## config.mk

```make
export PLATFORM = asap7
export DESIGN_NAME = vram_arbiter
export DESIGN_NICKNAME = d
export VERILOG_FILES = /design/src/rtl/vram_arbiter.sv
export SDC_FILE = /design/constraint.sdc
export NUM_CORES = 1
export LEC_CHECK = 0
export BUFFER_PORTS_ARGS = -buffer_cell BUFx4_ASAP7_75t_R
export CORE_ASPECT_RATIO = 1.2
export CORE_MARGIN = 1.2
export CORE_UTILIZATION = 58
export CORNER = TC
export DETAILED_ROUTE_END_ITERATION = 12
export GPL_TIMING_DRIVEN = 0
export PLACE_DENSITY_LB_ADDON = 0.08
export SLEW_MARGIN = 40
export SYNTH_ARGS = -nofsm -noshare
export SYNTH_HDL_FRONTEND = slang
export SYNTH_SLANG_ARGS = --single-unit
```

## constraint.sdc

```tcl
# times in ps, capacitances in fF
create_clock -name clk -period 620 [get_ports clk]
set_input_delay 124 -clock clk [delete_from_list [all_inputs] [get_ports clk]]
set_output_delay 124 -clock clk [all_outputs]
set_load 1 [all_outputs]
```

## src/rtl/vram_arbiter.sv

```systemverilog
`default_nettype none
// ============================================================================
//  Module   : vram_arbiter
//  Purpose  : Single-port VRAM scheduler between the display fetch engine
//             (read-only, priority) and the MPU port (read/write, byte
//             enables). Owns every VRAM control pin, inserts a turnaround
//             slot between a read and a following write, and bounds MPU
//             starvation with a saturating wait counter.
//  Revision : 1.0  initial release
// ============================================================================
module vram_arbiter #(
    parameter int ADDR_WIDTH   = 16,
    parameter int DATA_WIDTH   = 16,
    parameter int MPU_MAX_WAIT = 4
) (
    input  logic                  clk,
    input  logic                  _reset,
    input  logic                  disp_req,
    input  logic [ADDR_WIDTH-1:0] disp_addr,
    output logic                  disp_ack,
    output logic [DATA_WIDTH-1:0] disp_data,
    output logic                  disp_valid,
    input  logic                  mpu_req,
    input  logic                  mpu_wr,
    input  logic [1:0]            _mpu_be,
    input  logic [ADDR_WIDTH-1:0] mpu_addr,
    input  logic [DATA_WIDTH-1:0] mpu_wdata,
    output logic                  mpu_ack,
    output logic [DATA_WIDTH-1:0] mpu_rdata,
    output logic                  mpu_rvalid,
    output logic                  _vram_en,
    output logic                  _vram_rd,
    output logic                  _vram_wr,
    output logic [1:0]            _vram_be,
    output logic [ADDR_WIDTH-1:0] vram_addr,
    output logic [DATA_WIDTH-1:0] vram_dout,
    output logic                  vram_oe,
    input  logic [DATA_WIDTH-1:0] vram_din
);

    typedef enum logic [1:0] {
        IDLE = 2'd0,
        RD   = 2'd1,
        WR   = 2'd2,
        TURN = 2'd3
    } state_t;

    // Counter is 4 bits wide: the wait limit is at most 15.
    localparam logic [3:0] MAX_WAIT_C = 4'(MPU_MAX_WAIT);

    state_t                  state_q, state_d;
    logic [3:0]              cnt_q, cnt_d;
    logic                    en_q, en_d, rd_q, rd_d, wr_q, wr_d, oe_q, oe_d;
    logic [1:0]              be_q, be_d;
    logic [ADDR_WIDTH-1:0]   addr_q, addr_d;
    logic [DATA_WIDTH-1:0]   dout_q, dout_d;
    logic                    disp_ack_q, disp_ack_d, mpu_ack_q, mpu_ack_d;
    logic                    disp_valid_q, disp_valid_d, mpu_rvalid_q, mpu_rvalid_d;
    logic [DATA_WIDTH-1:0]   disp_data_q, disp_data_d, mpu_rdata_q, mpu_rdata_d;
    logic                    mpu_force;

    // MPU is forced once the display has won MPU_MAX_WAIT times in a row.
    assign mpu_force = mpu_req && (cnt_q == MAX_WAIT_C);

    // Arbitration, next state, next pin values and read-data capture.
    always_comb begin
        state_d    = IDLE;
        cnt_d      = '0;
        en_d       = 1'b1;
        rd_d       = 1'b1;
        wr_d       = 1'b1;
        oe_d       = 1'b0;
        be_d       = 2'b11;
        addr_d     = addr_q;
        dout_d     = dout_q;
        disp_ack_d = 1'b0;
        mpu_ack_d  = 1'b0;
        // The access that ends at this edge yields read data now.
        disp_valid_d = disp_ack_q;
        mpu_rvalid_d = mpu_ack_q && (state_q == RD);
        disp_data_d  = disp_ack_q ? vram_din : disp_data_q;
        mpu_rdata_d  = (mpu_ack_q && (state_q == RD)) ? vram_din : mpu_rdata_q;

        if (state_q == TURN) begin
            // The write was granted at the previous edge; commit it now.
            state_d   = WR;
            en_d      = 1'b0;
            wr_d      = 1'b0;
            oe_d      = 1'b1;
            be_d      = _mpu_be;
            addr_d    = mpu_addr;
            dout_d    = mpu_wdata;
            mpu_ack_d = 1'b1;
        end else if (mpu_req && (mpu_force || !disp_req)) begin
            if (!mpu_wr) begin
                state_d   = RD;
                en_d      = 1'b0;
                rd_d      = 1'b0;
                be_d      = _mpu_be;
                addr_d    = mpu_addr;
                mpu_ack_d = 1'b1;
            end else if (state_q == RD) begin
                // Bus still carries read data: idle one slot first.
                state_d = TURN;
            end else begin
                state_d   = WR;
                en_d      = 1'b0;
                wr_d      = 1'b0;
                oe_d      = 1'b1;
                be_d      = _mpu_be;
                addr_d    = mpu_addr;
                dout_d    = mpu_wdata;
                mpu_ack_d = 1'b1;
            end
        end else if (disp_req) begin
            state_d    = RD;
            en_d       = 1'b0;
            rd_d       = 1'b0;
            be_d       = 2'b00;
            addr_d     = disp_addr;
            disp_ack_d = 1'b1;
            if (mpu_req) begin
                cnt_d = (cnt_q == MAX_WAIT_C) ? cnt_q : cnt_q + 4'd1;
            end
        end
    end

    // State, pin and handshake registers; reset returns pins to idle at once.
    always_ff @(posedge clk or negedge _reset) begin
        if (!_reset) begin
            state_q      <= IDLE;
            cnt_q        <= '0;
            en_q         <= 1'b1;
            rd_q         <= 1'b1;
            wr_q         <= 1'b1;
            oe_q         <= 1'b0;
            be_q         <= 2'b11;
            addr_q       <= '0;
            dout_q       <= '0;
            disp_ack_q   <= 1'b0;
            mpu_ack_q    <= 1'b0;
            disp_valid_q <= 1'b0;
            mpu_rvalid_q <= 1'b0;
            disp_data_q  <= '0;
            mpu_rdata_q  <= '0;
        end else begin
            state_q      <= state_d;
            cnt_q        <= cnt_d;
            en_q         <= en_d;
            rd_q         <= rd_d;
            wr_q         <= wr_d;
            oe_q         <= oe_d;
            be_q         <= be_d;
            addr_q       <= addr_d;
            dout_q       <= dout_d;
            disp_ack_q   <= disp_ack_d;
            mpu_ack_q    <= mpu_ack_d;
            disp_valid_q <= disp_valid_d;
            mpu_rvalid_q <= mpu_rvalid_d;
            disp_data_q  <= disp_data_d;
            mpu_rdata_q  <= mpu_rdata_d;
        end
    end

    assign _vram_en   = en_q;
    assign _vram_rd   = rd_q;
    assign _vram_wr   = wr_q;
    assign _vram_be   = be_q;
    assign vram_oe    = oe_q;
    assign vram_addr  = addr_q;
    assign vram_dout  = dout_q;
    assign disp_ack   = disp_ack_q;
    assign mpu_ack    = mpu_ack_q;
    assign disp_valid = disp_valid_q;
    assign mpu_rvalid = mpu_rvalid_q;
    assign disp_data  = disp_data_q;
    assign mpu_rdata  = mpu_rdata_q;

`ifndef SYNTHESIS
    // A request not granted at an edge must still be present at the next one.
    a_disp_hold: assert property (@(posedge clk) disable iff (!_reset)
                                  (disp_req && !disp_ack_d) |=> disp_req);
    a_mpu_hold:  assert property (@(posedge clk) disable iff (!_reset)
                                  (mpu_req && !mpu_ack_d) |=> mpu_req);
`endif

endmodule
`default_nettype wire

```

==> impl_metrics.tcl, run 1 <==
set metrics [dict create \
    synth-simple-area-share_pct 21.8 \
    initial_core_util_pct 60.4 \
    cts_tree "built" \
    synth_seq_cells 80 \
    io-pin-count 145 \
    tightest_slew_ps 83.3 \
    ant_nets 0 \
    power.density_nw_per_um2 6100 \
    dieArea_um2 172 \
    synth_xor_area_share_pct 0.482 \
    maxCapViolCount 0 \
    relSlewSlack_pct 74.0 \
    syn-instance-count 477 \
    fill_cells 539 \
    finalSetupViolations 0 \
    syn_to_final_growth_pct 34.6 \
    skew_ps 4.70 \
    crit_path_start_kind "flip-flop" \
    setup_tns_ps 0 \
    finalNonFillerCells 802 \
    cts-buffers-inserted 9 \
    status "completed" \
    power.leakage_nw 65.4 \
    setup.worst_path.class "flip-flop to primary output" \
    n_antenna_cell 0 \
    multiInputGateArea_um2 29.3 \
    rsz0062_at_grt "no" \
    synth_compound_area_share_pct 21.7 \
    cts-root-buf "BUFx4" \
    switchingPower_uw 170 \
    grt.total_usage_pct 11.6 \
    hold_violations 0 \
    avgRoutedWirePerCell_um 2.06 \
    first_pass_iters 4 \
    drc_errors 0 \
    crit_path_end_kind "primary output" \
    cts_hold_buffers 0 \
    crit_required_ps 496 \
    grt-ovfl-total 0 \
    final_nets 784 \
    dpl.hpwl_um 1280 \
    crit_fanout 11 \
    finalPower_uw 547 \
    cts_setup_buffers 0 \
    hold_path_class "input port to asynchronous set/reset pin" \
    clk_latency_ps 65 \
    power_frac_clock_pct 18.7 \
    slew_violations 0 \
    netlist_area_um2 66.6 \
    max_clock_freq_mhz 2470 \
    drt_wl_total_um 1650 \
    place_inst 784 \
    yosysSeqAreaShare_pct 45.6 \
    cts_resized 0 \
    fin_crit_ps 405 \
    cpPeakStageDelay_ps 87 \
    place_congestion 0.545 \
    arrival_ps 281 \
    clk_pin_slew_worst_paths_ps 25 \
    seq_area_um2 30.3 \
    grt_max_degree 81 \
    yosys_warnings 1 \
    clk_path_buf_depth 2 \
    synth_fa_ha_area_share_pct 0 \
    cts_sinks 80 \
    crit_chain "INVx1 -> BUFx2 -> BUFx4" \
    async_flop_share_pct 100 \
    vdd_drop_max_uv 4040 \
    synth_comb_area_leader "simple AND/OR/NAND/NOR gates" \
    die_y_um 14.1 \
    crit_slowest_cell "DFFASRHQNx1" \
    final_layout_size_suffix_gt1_share_pct 45.0 \
    power_frac_comb_pct 43.9 \
    p_int_uw 377 \
    via_per_inst 7.01 \
    grt_pass1_wl_um 2590 \
    drtIter0Drc 131 \
    die_w_um 12.2 \
    vias 5621 \
    rows 42 \
    stdcell_area_um2 89.6 \
    avgSynthCellArea_um2 0.140 \
    swShare_pct 31.1 \
    dpl_cell_area_um2 87.2 \
    synth.distinct_cells 28 \
    finalCritPeriodShare_pct 65.3 \
    portBuffers 144 \
    grt_pass1_vias 5414 \
    synth_ff_type "DFFASRHQNx1" \
    htreeDepth 3 \
    p_seq_share_pct 37.4 \
    coreArea_um2 110 \
]
-- flip-flops by register name (all words and copies together) (netlist names) --
signal	flops
_vram_be	2
_vram_en	1
_vram_rd	1
_vram_wr	1
cnt_q	4
disp_ack	1
disp_data	16
disp_valid	1
mpu_ack	1
mpu_rdata	16
mpu_rvalid	1
state_q	2
vram_addr	16
vram_dout	16
vram_oe	1
-- worst paths after layout --
path,slack (ps),depth (start not counted),end,startpoint
min in group clk,76,2,mpu_rdata[13],mpu_rdata[13]
setup / recovery,215,3,disp_ack,disp_ack
setup reg to reg,318,5,vram_addr[7],cnt_q[1]
hold reg to reg,76,2,mpu_rdata[13],mpu_rdata[13]
max in group asynchronous,432,3,_vram_wr,_reset
hold / removal,66,1,disp_valid,_reset
-- worst max-delay path, delay by kind of cell (launching register included) --
family,cells,cell delay [ps]
buffers and inverters,3,126
flip-flops,1,87
-- power groups by stage --
stage	combinational, mW	sequential [mW]	clock (mW)
global route	0.251	0.206	0.107
CTS	0.240	0.205	0.103
global placement	0.235	0.207	0
detailed placement	0.239	0.209	0
finish	0.240	0.204	0.102
floorplan	0.139	0.206	0
-- cell type report --
class / instances / share of cell area, %
well taps: 84 / 2.73
flip-flops and latches: 80 / 33.9
tie cells: 80 / 3.91
multi-input cells: 273 / 32.7
clock inverters: 3 / 0.309
repair buffers: 146 / 17.1
plain buffers: 41 / 3.61
inverters: 82 / 4.07
clock buffers: 13 / 1.73
-- routing by layer --
layer	GRT usage (%)	wire [um]
M6	0	0
M3	24.7	844
M7	0	0
M5	4.78	105
M2	23.9	503
M4	3.38	197
-- kinds of logic (layout without fill, tap and decap cells) --
logic type / Yosys count / in the layout
and+or+nand+nor: 148 / 148
AOI/OAI and AO/OA: 123 / 123
other: 1 / 80
buffers and inverters: 123 / 285
DFF: 80 / 80
xor gates and xnor gates: 2 / 2
-- Yosys cell counts, types with 2 or more instances --
library cell	instances	area (um2)
OA21x2	19	1.94
AO21x1	42	3.67
AND2x2	36	3.15
OR3x1	4	0.350
XOR2x2	2	0.321
INVx1	80	3.50
DFFASRHQNx1	80	30.3
BUFx3	4	0.350
AO21x2	9	0.919
BUFx2	36	2.62
OAI21x1	3	0.350
OA211x2	32	3.73
AND5x1	17	1.98
AND3x1	35	3.06
OR5x1	32	3.73
OA31x2	17	3.72
NOR2x1	18	1.57
-- metrics by stage --
stage	utilization, %	setup slack (ps)	hold slack (ps)
final	81.3	215	65.8
after global routing	81.3	205	62.5
after CTS	80.7	218	76.9
after detailed placement	79.1	278	77.0
after global placement	79.1	280	76.3
after floorplan	-	326	74.1
-- placed cells by master, fill, tap and decap left out, drive strengths merged --
cell / n
OAI21: 3
DFFASRHQN: 80
BUF: 200
XOR2: 2
OA31: 17
AO21: 51
TIEHI: 80
OR4: 1
NOR2: 19
OR2: 1
AND4: 1
OR3: 4
NAND2: 2
AND3: 35
OA211: 32
OR5: 32
OA21: 19
AND5: 17
AO221: 1
INV: 85
AND2: 36
Power figures use the tool's default switching activity.
==> run 2, diff against run 1 <==
--- a/config.mk
+++ b/config.mk
@@ -8,7 +8,7 @@
 export BUFFER_PORTS_ARGS = -buffer_cell BUFx4_ASAP7_75t_R
 export CORE_ASPECT_RATIO = 1.2
 export CORE_MARGIN = 1.2
-export CORE_UTILIZATION = 58
+export CORE_UTILIZATION = 49
 export CORNER = TC
 export DETAILED_ROUTE_END_ITERATION = 12
 export GPL_TIMING_DRIVEN = 0
==> constraint.sdc (replaced) <==
# times in ps, capacitances in fF
create_clock -name clk -period 370 [get_ports clk]
set_input_delay 74 -clock clk [delete_from_list [all_inputs] [get_ports clk]]
set_output_delay 74 -clock clk [all_outputs]
set_load 1 [all_outputs]
==> run 2 against run 1 <==
Via count shrank 1.7%. Sequential share of layout area shrank 0.15 points. Total power grew 65%. Wire length shrank 1.2%. Worst hold slack lost 58 ps. Non-clock buffer count is the same. Critical path type unchanged. First-iteration DRC count shrank 28%. Setup slack lost 200 ps. Combinational power grew 67%.
==> impl_metrics.tcl, run 2 (synthesis gave the netlist of run 1 again) <==
set metrics [dict create \
    tightest_slew_ps 72.3 \
    vias 5524 \
    grt_pass1_vias 5301 \
    cts-buffers-inserted 9 \
    dieArea_um2 198 \
    critPathBufInv 3 \
    clk_pin_slew_worst_paths_ps 28 \
    setup_tns_ps 0 \
    final_nets 784 \
    drtIter0Drc 94 \
    grt_max_degree 81 \
    syn_to_final_growth_pct 35.2 \
    hold_violations 0 \
    crit_fanout 11 \
    path_delay_family "buffers and inverters" \
    slew_violations 0 \
    hold_path_class "input port to asynchronous set/reset pin" \
    htreeDepth 3 \
    vdd_drop_max_uv 4060 \
    die_w_um 13.0 \
    ant_nets 0 \
    relSlewSlack_pct 77.4 \
    cts_setup_buffers 0 \
    initial_core_util_pct 50.6 \
    status "completed" \
    crit_required_ps 296 \
    cts_sinks 80 \
    skew_ps 5.07 \
    grt_pass1_wl_um 2590 \
    drc_errors 0 \
    first_pass_iters 4 \
    dpl_worst_slack_ps 77.9 \
    use_m3_pct 20.7 \
    rows 46 \
    cpPeakStageDelay_ps 86 \
    rsz0062_at_grt "no" \
    arrival_ps 277 \
    finalCritPeriodShare_pct 94.8 \
    n_antenna_cell 0 \
    cts-root-buf "BUFx4" \
    place_congestion 0.579 \
    finalSetupViolations 0 \
    crit_path_end_kind "primary output" \
    final_common_cell "BUFx4" \
    clk_latency_ps 65 \
    portBuffers 144 \
    m4_usage_pct 3.24 \
    grt-ovfl-total 0 \
    die_y_um 15.2 \
    max_clock_freq_mhz 2850 \
    use_m2_pct 21.6 \
    cts_hold_buffers 0 \
    fin_ws_ps 19.2 \
    crit_chain "INVx1 -> BUFx2 -> BUFx4" \
    grt.total_usage_pct 10.1 \
    wl_m3_um 817 \
    dpl.hpwl_um 1280 \
    layout_common_cells "153 x BUFx4, 80 x INVx1, 80 x DFFASRHQNx1, 80 x TIEHIx1, 42 x AO21x1" \
    wl_m4_um 199 \
    setup.worst_path.class "flip-flop to primary output" \
    wirelength_m2_um 524 \
    cts_resized 0 \
    maxCapViolCount 0 \
    drt_wl_total_um 1630 \
    cts_tree "built" \
    final_layout_size_suffix_gt1_share_pct 45.0 \
    io-pin-count 145 \
    avgRoutedWirePerCell_um 2.01 \
    coreArea_um2 131 \
    via_per_inst 6.82 \
    crit_slowest_cell "DFFASRHQNx1" \
    power.leakage_nw 65.3 \
    globalRoute.busiestLayer "M2" \
    fin_crit_ps 351 \
    power.density_nw_per_um2 10100 \
    crit_path_start_kind "flip-flop" \
    clk_path_buf_depth 2 \
]
==> run 2: cell count changes in the layout (fill, tap and decap cells not counted), sizes merged <==
cell	change
BUF	-3
INV	+2
CKINVDC	+1
==> run 2: stage by stage <==
step,cells,cell area (um2),hold WS (ps),utilization (%),power [mW]
global route,810,90.0,4.13,68.4,0.941
floorplan,556,70.0,47.3,-,0.577
detailed placement,792,87.4,77.3,66.5,0.749
global placement,792,87.4,76.8,66.5,0.743
finish,810,90.0,8.24,68.4,0.904
CTS,808,89.3,31.6,68.0,0.909
==> run 2: final timing paths <==
check | depth (start not counted) | from | end | slack (ps)
setup / recovery | 3 | disp_ack | disp_ack | 19
hold reg to reg | 2 | mpu_rdata[8] | mpu_rdata[8] | 76
max in group asynchronous | 3 | _reset | _vram_wr | 237
setup reg to reg | 5 | cnt_q[1] | vram_addr[1] | 73
hold / removal | 1 | _reset | disp_data[12] | 8
min in group clk | 2 | vram_din[13] | disp_data[13] | 33
==> run 2: area by class of cell <==
type                            count  area, um2
Sequential cell                    80       30.3
Inverter                           82       3.65
Fill cell                         750       41.5
Tap cell                           92       2.68
Timing Repair Buffer              146       15.3
Tie cell                           80       3.50
Buffer                             41       3.24
Clock buffer                       10       1.09
Clock inverter                      6      0.831
Multi-Input combinational cell    273       29.3
==> run 2: where the power goes <==
| part | internal, mW | leakage (nW) | total, mW | switching, mW |
|---|---|---|---|---|
| registers | 0.310 | 13.7 | 0.341 | 0.0307 |
| clock network | 0.0631 | 2.09 | 0.162 | 0.0992 |
| logic | 0.240 | 49.5 | 0.401 | 0.160 |
| total | 0.614 | 65.3 | 0.904 | 0.290 |
==> run 2: layer usage <==
metal	vias up	part of all wire, %
M4	98	12
M7	-	0
M3	410	50
M5	0	5.5
M1	2066	-
M6	0	0
M2	2950	32
==> run 3, diff against run 2 <==
--- a/config.mk
+++ b/config.mk
@@ -5,10 +5,10 @@
 export SDC_FILE = /design/constraint.sdc
 export NUM_CORES = 1
 export LEC_CHECK = 0
-export BUFFER_PORTS_ARGS = -buffer_cell BUFx4_ASAP7_75t_R
+export BUFFER_PORTS_ARGS = -buffer_cell BUFx2_ASAP7_75t_R
 export CORE_ASPECT_RATIO = 1.2
 export CORE_MARGIN = 1.2
-export CORE_UTILIZATION = 49
+export CORE_UTILIZATION = 30
 export CORNER = TC
 export DETAILED_ROUTE_END_ITERATION = 12
 export GPL_TIMING_DRIVEN = 0
==> run 3 against run 2 <==
Sequential share of layout area increased by 1.4 points. First-iteration DRC count up 11%. Global-route usage is 2.8 points lower. Sequential power about the same. Largest power group unchanged. Wire length increased by 12%. Critical endpoint unchanged. Die area increased by 51%. Via count is 0.22% higher. Clock-buffer cell count increased by 1. Final area down 3.9%. Maximum frequency fell by 0.63%.
==> impl_metrics.tcl, run 3 (synthesis gave the netlist of run 1 again) <==
set metrics [dict create \
    relSlewSlack_pct 76.4 \
    setup_tns_ps 0 \
    vias 5536 \
    portBuffers 144 \
    crit_path_start_kind "flip-flop" \
    rows 59 \
    grt_pass1_wl_um 2810 \
    io-pin-count 145 \
    clk_path_buf_depth 2 \
    arrival_ps 279 \
    die_y_um 18.7 \
    drt_wl_total_um 1820 \
    grt-ovfl-total 0 \
    fin_crit_ps 353 \
    clk_latency_ps 64 \
    final_nets 784 \
    crit_fanout 11 \
    die_w_um 16.0 \
    stdcell_area_um2 86.5 \
    place_congestion 0.539 \
    cts-root-buf "BUFx4" \
    setup.worst_path.class "flip-flop to primary output" \
    finalSetupViolations 0 \
    dieArea_um2 299 \
    cts_resized 0 \
    maxCapViolCount 0 \
    place_inst 820 \
    drc_errors 0 \
    initial_core_util_pct 30.8 \
    syn_to_final_growth_pct 29.9 \
    power.leakage_nw 57.7 \
    final_common_cell "BUFx2" \
    layout_common_cells "180 x BUFx2, 80 x INVx1, 80 x DFFASRHQNx1, 80 x TIEHIx1, 42 x AO21x1" \
    cts_tree "built" \
    via_per_inst 6.62 \
    dpl_worst_slack_ps 74.6 \
    vdd_drop_max_uv 2490 \
    crit_path_end_kind "primary output" \
    grt.total_usage_pct 7.31 \
    skew_ps 4.11 \
    dpl.hpwl_um 1460 \
    first_pass_iters 2 \
    grt_pass1_vias 5318 \
    crit_required_ps 296 \
    coreArea_um2 216 \
    cts_setup_buffers 0 \
    avgRoutedWirePerCell_um 2.18 \
    finalNonFillerCells 836 \
    final_layout_size_suffix_gt1_share_pct 45.0 \
    drtIter0Drc 104 \
    finalCritPeriodShare_pct 95.4 \
    slew_violations 0 \
    grt_max_degree 32 \
    cts_sinks 80 \
    dpl_cell_area_um2 84.6 \
    clk_pin_slew_worst_paths_ps 27 \
    cts-buffers-inserted 9 \
    rsz0062_at_grt "no" \
    cts_hold_buffers 0 \
    hold_violations 0 \
    finish.utilization_pct 40.1 \
    power.density_nw_per_um2 9900 \
    max_clock_freq_mhz 2830 \
    n_antenna_cell 0 \
    ant_nets 0 \
    tightest_slew_ps 75.6 \
    fin_ws_ps 17.0 \
    status "completed" \
    htreeDepth 3 \
    hold_path_class "input port to asynchronous set/reset pin" \
]
==> run 3: power breakdown <==
part           internal, mW  total (mW)  switching (mW)  leakage (nW)
clock                0.0651       0.161          0.0958          2.00
combinational         0.192       0.354           0.162          41.9
sequential            0.311       0.341          0.0306          13.7
==> run 3: final cells by class <==
type / count / area (um2)
Inverter: 82 / 3.65
Clock inverter: 5 / 0.671
Sequential cell: 80 / 30.3
Tap cell: 118 / 3.44
Buffer: 41 / 3.24
Clock buffer: 11 / 1.20
Fill cell: 1145 / 129
Multi-Input combinational cell: 273 / 29.3
Timing Repair Buffer: 146 / 11.2
Tie cell: 80 / 3.50
==> run 3: routing by layer <==
layer	GRT usage [%]	wire, um	vias up
M2	16.2	733	3075
M1	-	-	2066
M3	14.9	872	310
M4	2.05	126	85
M5	2.50	88	0
M6	0	0	0
M7	0	0	-
==> run 3: worst max-delay path: stages, from the launching register on <==
cell,delay (ps)
DFFASRHQNx1,88
INVx1,50
BUFx2,46
BUFx2,28
==> run 3: final timing paths <==
| path | start | end | slack, ps | depth (start not counted) |
|---|---|---|---|---|
| worst max-delay path | disp_ack | disp_ack | 17 | 3 |
| worst min-delay path | _reset | disp_data[9] | 11 | 1 |
| worst max register to register | cnt_q[1] | vram_addr[2] | 69 | 5 |
| worst min register to register | mpu_rdata[12] | mpu_rdata[12] | 76 | 2 |
| max in group asynchronous | _reset | _vram_wr | 267 | 2 |
| min in group clk | mpu_wdata[4] | vram_dout[4] | 24 | 2 |
==> run 3: stage by stage <==
step	hold slack, ps	total power, mW
floorplan	47.3	0.577
global placement	76.6	0.703
detailed placement	76.6	0.707
CTS	11.8	0.866
global route	8.86	0.895
finish	11.4	0.856
